File: config.mk
export PLATFORM = asap7
export DESIGN_NAME = i2c_xfer_arbiter
export DESIGN_NICKNAME = d
export VERILOG_FILES = /design/src/rtl/i2c_xfer_arbiter.sv
export SDC_FILE = /design/constraint.sdc
export NUM_CORES = 1
export LEC_CHECK = 0
export ABC_CLOCK_PERIOD_IN_PS = 510
export BUFFER_PORTS_ARGS = -buffer_cell BUFx2_ASAP7_75t_R
export CAP_MARGIN = 20
export CELL_PAD_IN_SITES_DETAIL_PLACEMENT = 0
export CELL_PAD_IN_SITES_GLOBAL_PLACEMENT = 1
export CORE_UTILIZATION = 35
export CORNER = WC
export CTS_BUF_LIST = BUFx2_ASAP7_75t_R
export DETAILED_ROUTE_END_ITERATION = 8
export PLACE_DENSITY_LB_ADDON = 0.1
export SETUP_SLACK_MARGIN = 10.0
export SKIP_LAST_GASP = 1
export SLEW_MARGIN = 40
export SYNTH_ARGS = -nofsm -noshare
export SYNTH_HDL_FRONTEND = slang
export SYNTH_SLANG_ARGS = --single-unit
File: constraint.sdc
# times in ps, capacitances in fF
create_clock -name clk_i -period 510 [get_ports clk_i]
set_input_delay 102 -clock clk_i [delete_from_list [all_inputs] [get_ports clk_i]]
set_output_delay 102 -clock clk_i [all_outputs]
set_load 5 [all_outputs]
File: src/rtl/i2c_xfer_arbiter.sv
// Round-robin arbiter that walks one shared i2c_master through a complete multi-byte write per grant.
// Grant appears 2 cycles after a request. Payload is pulled one byte per LOAD. Per-state timeout is built only with I2C_ARB_TIMEOUT_EN.
module i2c_xfer_arbiter #(
  parameter int REQ_NUM     = 4,
  parameter int DATA_WIDTH  = 8,
  parameter int PRESC_WIDTH = 16,
  parameter int LEN_WIDTH   = 4,
  parameter int TMO_WIDTH   = 16
) (
  input  logic                                 clk_i,
  input  logic                                 a_rst_n_i,
  input  logic [REQ_NUM-1:0]                   req_i,
  input  logic [REQ_NUM*(DATA_WIDTH-1)-1:0]    addr_i,
  input  logic [REQ_NUM*LEN_WIDTH-1:0]         len_i,
  input  logic [PRESC_WIDTH-1:0]               prescale_i,
  input  logic [TMO_WIDTH-1:0]                 timeout_i,
  output logic [REQ_NUM-1:0]                   gnt_o,
  input  logic [DATA_WIDTH-1:0]                wr_data_i,
  input  logic                                 wr_valid_i,
  output logic                                 wr_ready_o,
  output logic                                 done_o,
  output logic                                 err_o,
  output logic                                 m_en_o,
  output logic [DATA_WIDTH-2:0]                m_slave_addr_o,
  output logic                                 m_dir_o,
  output logic [DATA_WIDTH-1:0]                m_data_o,
  output logic                                 m_write_o,
  output logic                                 m_stop_o,
  output logic [PRESC_WIDTH-1:0]               m_prescale_o,
  input  logic                                 m_byte_done_i,
  input  logic                                 m_nack_i,
  input  logic                                 m_busy_i
);

  localparam int IW = $clog2(REQ_NUM);
  localparam int AW = DATA_WIDTH - 1;

  typedef enum logic [2:0] {
    S_IDLE, S_ARB, S_LOAD, S_START, S_XFER, S_STOP, S_RELEASE
  } state_t;

  state_t                 state_q;
  logic [IW-1:0]          last_q;
  logic [IW-1:0]          idx_q;
  logic [AW-1:0]          addr_q;
  logic [LEN_WIDTH-1:0]   remain_q;
  logic                   first_q;
  logic                   err_q;
  logic [REQ_NUM-1:0]     gnt_q;
  logic                   wr_ready_q;
  logic                   done_q;
  logic                   err_o_q;
  logic                   m_en_q;
  logic [AW-1:0]          m_addr_q;
  logic                   m_dir_q;
  logic [DATA_WIDTH-1:0]  m_data_q;
  logic                   m_write_q;
  logic                   m_stop_q;

  logic                   win_vld;
  logic [IW-1:0]          win_idx;
  logic [IW-1:0]          cand;
  logic [AW-1:0]          win_addr;
  logic [LEN_WIDTH-1:0]   win_len;
  logic                   tmo_hit;

  // Scan downward so the candidate closest after last_q is the final one written.
  always_comb begin
    win_vld = 1'b0;
    win_idx = '0;
    cand    = '0;
    for (int i = REQ_NUM; i >= 1; i--) begin
      cand = IW'((int'(last_q) + i) % REQ_NUM);
      if (req_i[cand]) begin
        win_vld = 1'b1;
        win_idx = cand;
      end
    end
  end

  assign win_addr = addr_i[int'(win_idx)*AW +: AW];
  assign win_len  = len_i[int'(win_idx)*LEN_WIDTH +: LEN_WIDTH];

`ifdef I2C_ARB_TIMEOUT_EN
  state_t                 state_last_q;
  logic [TMO_WIDTH-1:0]   tmo_q;
  logic [TMO_WIDTH-1:0]   elapsed;

  // elapsed is the number of whole cycles already spent in the current state.
  always_ff @(posedge clk_i or negedge a_rst_n_i) begin
    if (!a_rst_n_i) begin
      state_last_q <= S_IDLE;
      tmo_q        <= '0;
    end else begin
      state_last_q <= state_q;
      if (state_q != state_last_q) tmo_q <= TMO_WIDTH'(1);
      else if (tmo_q != '1)        tmo_q <= tmo_q + TMO_WIDTH'(1);
    end
  end

  assign elapsed = (state_q != state_last_q) ? '0 : tmo_q;
  assign tmo_hit = (timeout_i != '0) &&
                   (({1'b0, elapsed} + (TMO_WIDTH+1)'(1)) == {1'b0, timeout_i});
`else
  logic unused_timeout;
  assign unused_timeout = ^timeout_i;
  assign tmo_hit        = 1'b0;
`endif

  always_ff @(posedge clk_i or negedge a_rst_n_i) begin
    if (!a_rst_n_i) begin
      state_q    <= S_IDLE;
      last_q     <= IW'(REQ_NUM - 1);
      idx_q      <= '0;
      addr_q     <= '0;
      remain_q   <= '0;
      first_q    <= 1'b0;
      err_q      <= 1'b0;
      gnt_q      <= '0;
      wr_ready_q <= 1'b0;
      done_q     <= 1'b0;
      err_o_q    <= 1'b0;
      m_en_q     <= 1'b0;
      m_addr_q   <= '0;
      m_dir_q    <= 1'b0;
      m_data_q   <= '0;
      m_write_q  <= 1'b0;
      m_stop_q   <= 1'b0;
    end else begin
      done_q  <= 1'b0;
      err_o_q <= 1'b0;
      case (state_q)
        S_IDLE: begin
          if (|req_i) state_q <= S_ARB;
        end
        S_ARB: begin
          if (win_vld) begin
            idx_q      <= win_idx;
            addr_q     <= win_addr;
            remain_q   <= win_len;
            first_q    <= 1'b1;
            err_q      <= 1'b0;
            gnt_q      <= REQ_NUM'(1) << win_idx;
            wr_ready_q <= 1'b1;
            state_q    <= S_LOAD;
          end else begin
            state_q <= S_IDLE;
          end
        end
        S_LOAD: begin
          if (tmo_hit) begin
            wr_ready_q <= 1'b0;
            err_q      <= 1'b1;
            m_stop_q   <= 1'b1;
            state_q    <= S_STOP;
          end else if (wr_valid_i && wr_ready_q) begin
            m_data_q   <= wr_data_i;
            wr_ready_q <= 1'b0;
            first_q    <= 1'b0;
            if (first_q) begin
              m_en_q   <= 1'b1;
              m_addr_q <= addr_q;
              m_dir_q  <= 1'b0;
              state_q  <= S_START;
            end else begin
              m_write_q <= 1'b1;
              state_q   <= S_XFER;
            end
          end
        end
        S_START: begin
          if (tmo_hit) begin
            err_q    <= 1'b1;
            m_stop_q <= 1'b1;
            state_q  <= S_STOP;
          end else begin
            m_write_q <= 1'b1;
            state_q   <= S_XFER;
          end
        end
        S_XFER: begin
          // NACK outranks a coincident byte-done so the error is never lost.
          if (tmo_hit || m_nack_i) begin
            err_q     <= 1'b1;
            m_write_q <= 1'b0;
            m_stop_q  <= 1'b1;
            state_q   <= S_STOP;
          end else if (m_byte_done_i) begin
            m_write_q <= 1'b0;
            if (remain_q == '0) begin
              m_stop_q <= 1'b1;
              state_q  <= S_STOP;
            end else begin
              remain_q   <= remain_q - LEN_WIDTH'(1);
              wr_ready_q <= 1'b1;
              state_q    <= S_LOAD;
            end
          end
        end
        S_STOP: begin
          if (!m_busy_i || tmo_hit) begin
            m_stop_q <= 1'b0;
            m_en_q   <= 1'b0;
            gnt_q    <= '0;
            done_q   <= 1'b1;
            err_o_q  <= err_q | (tmo_hit & m_busy_i);
            state_q  <= S_RELEASE;
          end
        end
        S_RELEASE: begin
          last_q  <= idx_q;
          state_q <= S_IDLE;
        end
        default: state_q <= S_IDLE;
      endcase
    end
  end

  assign gnt_o          = gnt_q;
  assign wr_ready_o     = wr_ready_q;
  assign done_o         = done_q;
  assign err_o          = err_o_q;
  assign m_en_o         = m_en_q;
  assign m_slave_addr_o = m_addr_q;
  assign m_dir_o        = m_dir_q;
  assign m_data_o       = m_data_q;
  assign m_write_o      = m_write_q;
  assign m_stop_o       = m_stop_q;
  assign m_prescale_o   = prescale_i;

endmodule

==> run_results.csv, run 1 <==
group,metric,value,unit
clock_network,cts_htree_levels,2,
layout,fin_area,52.1,sq um
sta,max_slew_margin_vs_limit,0.481,
logic_synthesis,synth.avg_cell_area,0.133,sq um
grt,grt_pass1_vias,3131,
sta,timing.final.max_slew_violations,0,
setup_path,critical_path.endpoint_type,"flop",
layout,post_route_cells_drive_above_1_share,0.401,
grt,grt_start_max_net_pins,25,
clock_network,cts_max_path_buffers,2,
route,detail_route.first_pass.iterations,3,
power_and_ir_drop,p_leak,466,nW
route,final_routed_wire_length_divided_by_cell_count,1.79,microns
logic_synthesis,yosys_warnings,1,
layout,mostFrequentLayoutCell,"BUFx2_ASAP7_75t_R",
sta,final-hold-violation-count,0,
logic_synthesis,synthesis.area,42.3,sq um
clock_network,tritoncts_num_sinks,45,
logic_synthesis,synth.yosys.seq_area_share,0.403,
sta,final.period_utilization,0.921,
grt,gr-usage-all-layers,0.0692,
floorplanning,die_width,13.0,microns
layout,area_delta_synth_final,23.2,%
grt,grt_remaining_overflow,0,
placed_design,hpwl,748,microns
route,viasPerCell,6.09,
power_and_ir_drop,ir_worst_vdd,4.51,mV
logic_synthesis,synth_seq_cells,45,
clock_network,holdBufCountCts,0,
setup_path,worstPathArrival,529,ps
floorplanning,std_cell_rows,40,
layout,final_cell_mix,"BUFx2_ASAP7_75t_R (110), DFFASRHQNx1_ASAP7_75t_R (45), TIEHIx1_ASAP7_75t_R (45), INVx1_ASAP7_75t_R (42), NAND2x1_ASAP7_75t_R (34)",
layout,fin_nets,535,
logic_synthesis,synth.distinct_cells,35,
grt,global_route_wire_length_before_repair,1480,microns
clock_network,cts.root.buffer_cell,"BUFx2_ASAP7_75t_R",
setup_path,crit_fanout,9,
clock_network,clock_latency,83,ps
setup_path,critPathBufInv,2,
setup_path,worst-endpoint-required,569,ps
floorplanning,die-area,169,sq um
sta,final_period_minus_worst_setup_slack,470,ps
placed_design,gpl.final_weighted_congestion,0.539,
setup_path,timing.critical_path.max_delay_family,"simple AND/OR/NAND/NOR gates",
logic_synthesis,synth-async-reset-ratio,1.00,
route,ant_nets,0,
floorplanning,chipHeight,13.0,microns
layout,antenna_cells_inserted,0,
clock_network,cts_tree,"done",
sta,timing.setup.tns,0,ps
floorplanning,core-area,118,sq um
outcome,outcome,"complete, no violations",
setup_path,setup.worst_path.class,"reg2reg",
placed_design,placed_area,51.6,sq um
sta,setup_violation_total_in_the_final_timing_report,0,
clock_network,clk_pin_slew_worst_paths,64,ps
clock_network,number_of_post_cts_setup_repair_buffers,0,
power_and_ir_drop,cellPowerDensity,9560,nW/um^2
logic_synthesis,ys.flop_type,"DFFASRHQNx1_ASAP7_75t_R",
logic_synthesis,syn_inst,317,
setup_path,cp_slowest_stage_delay,110,ps
setup_path,timing.critical_path.cells,"BUFx2 > OR2x2 > OR2x2 > AND3x1 > BUFx2 > AND3x1 > OR3x1 > AO22x1",
placed_design,numPortBuffers,86,
min_path,worst_hold_path_type,"in2async",
clock_network,cts_buffer_count,5,
route,detailedRoute.firstIterationViolations,77,
sta,worst_slew_pin_slew,166,ps
sta,finClkSkew,8.88,ps
sta,setup_repair_after_global_routing_missed_its_margin,"false",
floorplanning,start_util,0.357,
route,dr_total_vias,3172,
sta,fmaxAchievable,2.13,GHz
floorplanning,ios,136,
route,postRouteWirelength,932,microns
route,drt_drc,0,
run,timing.max_cap.violations,0,
clock_network,post_cts_resized,0,
setup_path,crit_path_top_delay_cell,"DFFASRHQNx1_ASAP7_75t_R",
setup_path,worstSetupStartpointType,"flop",
[cell type report]
cell class,count,area [sq um]
Clock buffer,5,0.365
Clock inverter,2,0.131
Fill cell,668,66.3
Inverter,43,1.94
Multi-Input combinational cell,192,20.3
Sequential cell,45,17.1
Tap cell,80,2.33
Tie cell,46,2.01
Timing Repair Buffer,108,8.00
[flip-flops by register name (all words and copies together) (netlist names), 2 cells and up]
| signal | cells |
|---|---|
| addr_q | 7 |
| gnt_o | 4 |
| idx_q | 2 |
| last_q | 2 |
| m_data_o | 8 |
| m_slave_addr_o | 7 |
| remain_q | 4 |
| state_q | 3 |
[worst reg2reg max path: cells and delay by family (launching register included)]
| family | cells | stage delay, ps |
|---|---|---|
| compound gates | 1 | 31 |
| simple gates | 5 | 199 |
| flops | 1 | 110 |
| buf+inv | 2 | 108 |
[metrics by stage]
stage | power [mW] | setup WS, ps | cells | util | hold WS, ps
floorplan | 0.425 | 13.3 | 361 | - | 59.2
global placement | 0.466 | 24.0 | 514 | 0.436 | 87.2
detailed placement | 0.468 | 18.5 | 514 | 0.436 | 87.2
CTS | 0.503 | 37.9 | 521 | 0.440 | 30.9
global route | 0.521 | 19.8 | 521 | 0.440 | 27.8
finish | 0.498 | 40.2 | 521 | 0.440 | 32.0
[kinds of logic after synthesis]
group | count (synthesis) | share of synthesized area
xor gates and xnor gates | 4 | 0.0152
and+or+nand+nor | 96 | 0.202
AOI/OAI and AO/OA | 92 | 0.262
DFF | 45 | 0.403
buffers and inverters | 78 | 0.116
other | 2 | 0.00207
[report_power, final]
part / switching [mW] / internal, mW
Combinational: 0.161 / 0.143
Clock: 0.0267 / 0.00907
Sequential: 0.0218 / 0.136
[layer usage]
metal  track usage  wire length, microns  vias up
M7               0                     0        -
M4          0.0246                    79       86
M2           0.153                   361     1671
M1               -                     -     1249
M5          0.0324                    77        4
M3           0.131                   413      162
M6        0.000752                     0        0
[cell usage after synthesis, drive strengths merged (5+ instances only)]
cell type | number | area, sq um
AO221 | 8 | 1.17
NAND2 | 34 | 2.97
AND2 | 21 | 1.84
OR3 | 7 | 0.612
AND3 | 17 | 1.49
AO21 | 26 | 2.27
OR4 | 5 | 0.510
AOI21 | 8 | 0.933
NOR2 | 5 | 0.437
OA21 | 23 | 2.35
AOI22 | 5 | 0.729
OR2 | 5 | 0.437
AOI221 | 6 | 1.22
INV | 43 | 1.94
DFFASRHQN | 45 | 17.1
BUF | 35 | 2.96
[worst paths after layout]
check                                      start                       endpoint  slack [ps]  cells past startpoint
setup reg to reg           last_q[1]$_DFFE_PN1P_        remain_q[1]$_DFFE_PN0P_          40                      8
setup / recovery           last_q[1]$_DFFE_PN1P_        remain_q[1]$_DFFE_PN0P_          40                      8
max in group asynchronous              a_rst_n_i  m_slave_addr_o[6]$_DFFE_PN0P_         330                      2
hold / removal                         a_rst_n_i        m_data_o[0]$_DFFE_PN0P_          32                      1
min in group clk_i                  wr_data_i[2]        m_data_o[2]$_DFFE_PN0P_          37                      2
hold reg to reg                err_q$_DFFE_PN0P_                err_o$_DFF_PN0_          84                      1
No activity file was read; power rests on OpenSTA's default activity.
==> run 2, diff against run 1 <==
--- a/config.mk
+++ b/config.mk
@@ -6,7 +6,7 @@
 export NUM_CORES = 1
 export LEC_CHECK = 0
 export ABC_CLOCK_PERIOD_IN_PS = 510
-export BUFFER_PORTS_ARGS = -buffer_cell BUFx2_ASAP7_75t_R
+export BUFFER_PORTS_ARGS = -buffer_cell BUFx4_ASAP7_75t_R
 export CAP_MARGIN = 20
 export CELL_PAD_IN_SITES_DETAIL_PLACEMENT = 0
 export CELL_PAD_IN_SITES_GLOBAL_PLACEMENT = 1
==> run_results.csv, run 2 (synthesized netlist as in run 1, its figures left out) <==
group,metric,value,unit
layout,area_delta_synth_final,29.4,%
sta,timing.setup.tns,0,ps
setup_path,worstSetupStartpointType,"flop",
setup_path,crit_fanout,9,
outcome,outcome,"complete, no violations",
grt,grt_remaining_overflow,0,
sta,final_period_minus_worst_setup_slack,480,ps
grt,globalRoute.busiestLayer,"M2",
min_path,worst_hold_path_type,"in2async",
floorplanning,die_width,13.0,microns
setup_path,worstPathArrival,548,ps
grt,groute.layer.m2.usage,0.145,
layout,final_cells,524,
power_and_ir_drop,power_switching_share,0.407,
floorplanning,std_cell_rows,40,
power_and_ir_drop,cellPowerDensity,9410,nW/um^2
floorplanning,die-area,169,sq um
layout,mostFrequentLayoutCell,"BUFx4_ASAP7_75t_R",
setup_path,depth_of_the_most_critical_reg_to_reg_path,7,
layout,number_of_flip_flops_under_the_largest_register_name,8,
grt,grt_pass1_vias,3104,
placed_design,post-place-ws,11.2,ps
clock_network,cts_tree,"done",
sta,final.period_utilization,0.940,
sta,final.setup.worst_slack,30.4,ps
floorplanning,ios,136,
power_and_ir_drop,power.clock.fraction,0.069,
clock_network,cts.root.buffer_cell,"BUFx2_ASAP7_75t_R",
sta,max_slew_margin_vs_limit,0.476,
clock_network,clock_latency,85,ps
route,final_routed_wire_length_divided_by_cell_count,1.76,microns
clock_network,cts_max_path_buffers,2,
setup_path,worst-endpoint-required,578,ps
route,viasPerCell,6.11,
sta,finClkSkew,10.8,ps
grt,gr-usage-all-layers,0.0678,
grt,grt_start_max_net_pins,46,
grt,global_route.usage.m4,0.0280,
clock_network,clk_pin_slew_worst_paths,67,ps
floorplanning,chipHeight,13.0,microns
setup_path,critical_path.reg2reg.endpoint,"remain_q[3]$_DFFE_PN0P_",
setup_path,ff_to_ff_start,"state_q[2]$_DFFE_PN0P_",
clock_network,post_cts_resized,0,
floorplanning,core-area,118,sq um
setup_path,critical_path.endpoint_type,"flop",
setup_path,setup.worst_path.class,"reg2reg",
setup_path,reg2reg_slack,30,ps
layout,fin_nets,538,
placed_design,gpl.final_weighted_congestion,0.541,
sta,fmaxAchievable,2.09,GHz
route,m4WireLength,77,microns
placed_design,numPortBuffers,86,
layout,final_cell_mix,"BUFx4_ASAP7_75t_R (86), DFFASRHQNx1_ASAP7_75t_R (45), TIEHIx1_ASAP7_75t_R (45), INVx1_ASAP7_75t_R (42), NAND2x1_ASAP7_75t_R (34)",
clock_network,holdBufCountCts,0,
floorplanning,start_util,0.357,
power_and_ir_drop,ir_worst_vdd,4.73,mV
route,detailedRoute.firstIterationViolations,87,
clock_network,number_of_post_cts_setup_repair_buffers,0,
power_and_ir_drop,pwr-share-seq,0.306,
route,wl_m2,359,microns
route,ant_nets,0,
power_and_ir_drop,power.combinational.fraction,0.625,
route,drt_drc,0,
layout,post_route_cells_drive_above_1_share,0.405,
sta,setup_repair_after_global_routing_missed_its_margin,"false",
power_and_ir_drop,power.internal,305,uW
placed_design,hpwl,744,microns
power_and_ir_drop,p_leak,535,nW
route,detail_route.first_pass.iterations,3,
power_and_ir_drop,switching_power,210,uW
clock_network,cts_buffer_count,5,
route,dr_total_vias,3200,
route,routed-wl-m3,407,microns
grt,grt_util_m3,0.126,
grt,global_route_wire_length_before_repair,1450,microns
placed_design,dp.cells,517,
run,timing.max_cap.violations,0,
layout,antenna_cells_inserted,0,
sta,worst_slew_pin_slew,168,ps
sta,timing.final.max_slew_violations,0,
sta,setup_violation_total_in_the_final_timing_report,0,
clock_network,cts_htree_levels,2,
sta,final-hold-violation-count,0,
clock_network,tritoncts_num_sinks,45,
route,postRouteWirelength,924,microns
## run 2: cell type report
| class | count | area, sq um |
|---|---|---|
| fillers | 654 | 63.7 |
| multi-input cells | 192 | 20.3 |
| flip-flops and latches | 45 | 17.1 |
| repair buffers | 111 | 10.6 |
| well taps | 80 | 2.33 |
| tie cells | 46 | 2.01 |
| inverters | 43 | 1.94 |
| clock buffers | 5 | 0.365 |
| clock inverters | 2 | 0.131 |
## run 2: worst max-delay path: stages (launching register included)
cell and delay (ps):
DFFASRHQNx1_ASAP7_75t_R 120, BUFx2_ASAP7_75t_R 61, AND3x1_ASAP7_75t_R 53, NOR2x1_ASAP7_75t_R 22, OR4x1_ASAP7_75t_R 94, BUFx2_ASAP7_75t_R 52
NAND2x1_ASAP7_75t_R 16, OA211x2_ASAP7_75t_R 42
## run 2: metal layers
layer	part of all wire	vias up
M7	0	-
M6	0	0
M5	0.085	4
M4	0.083	87
M3	0.44	143
M2	0.39	1711
M1	-	1255
## run 2: stage by stage
step	utilization	hold slack [ps]	area, sq um	power (mW)
finish	0.462	36.3	54.7	0.515
global route	0.462	34.3	54.7	0.537
CTS	0.462	39.5	54.7	0.519
detailed placement	0.458	87.1	54.2	0.485
global placement	0.458	87.1	54.2	0.483
floorplan	-	59.2	44.2	0.425
## run 2: how the worst max path moves through the flow
stage	depth (start not counted)	end	start	slack (ps)
6_report	7	remain_q[3]$_DFFE_PN0P_	state_q[2]$_DFFE_PN0P_	30
2_1_floorplan	7	remain_q[3]$_DFFE_PN0P_	last_q[1]$_DFFE_PN1P_	13
3_5_place_dp	9	remain_q[1]$_DFFE_PN0P_	req_i[1]	11
3_3_place_gp	8	remain_q[3]$_DFFE_PN0P_	wr_valid_i	13
5_1_grt	7	remain_q[1]$_DFFE_PN0P_	last_q[0]$_DFFE_PN1P_	14
4_1_cts	7	remain_q[3]$_DFFE_PN0P_	state_q[2]$_DFFE_PN0P_	31
## run 2: power groups by stage
stage               combinational, mW  clock [mW]  sequential, mW
floorplan                       0.268           0           0.157
global placement                0.323           0           0.161
detailed placement              0.324           0           0.160
CTS                             0.325      0.0363           0.158
global route                    0.338      0.0384           0.160
finish                          0.322      0.0355           0.158
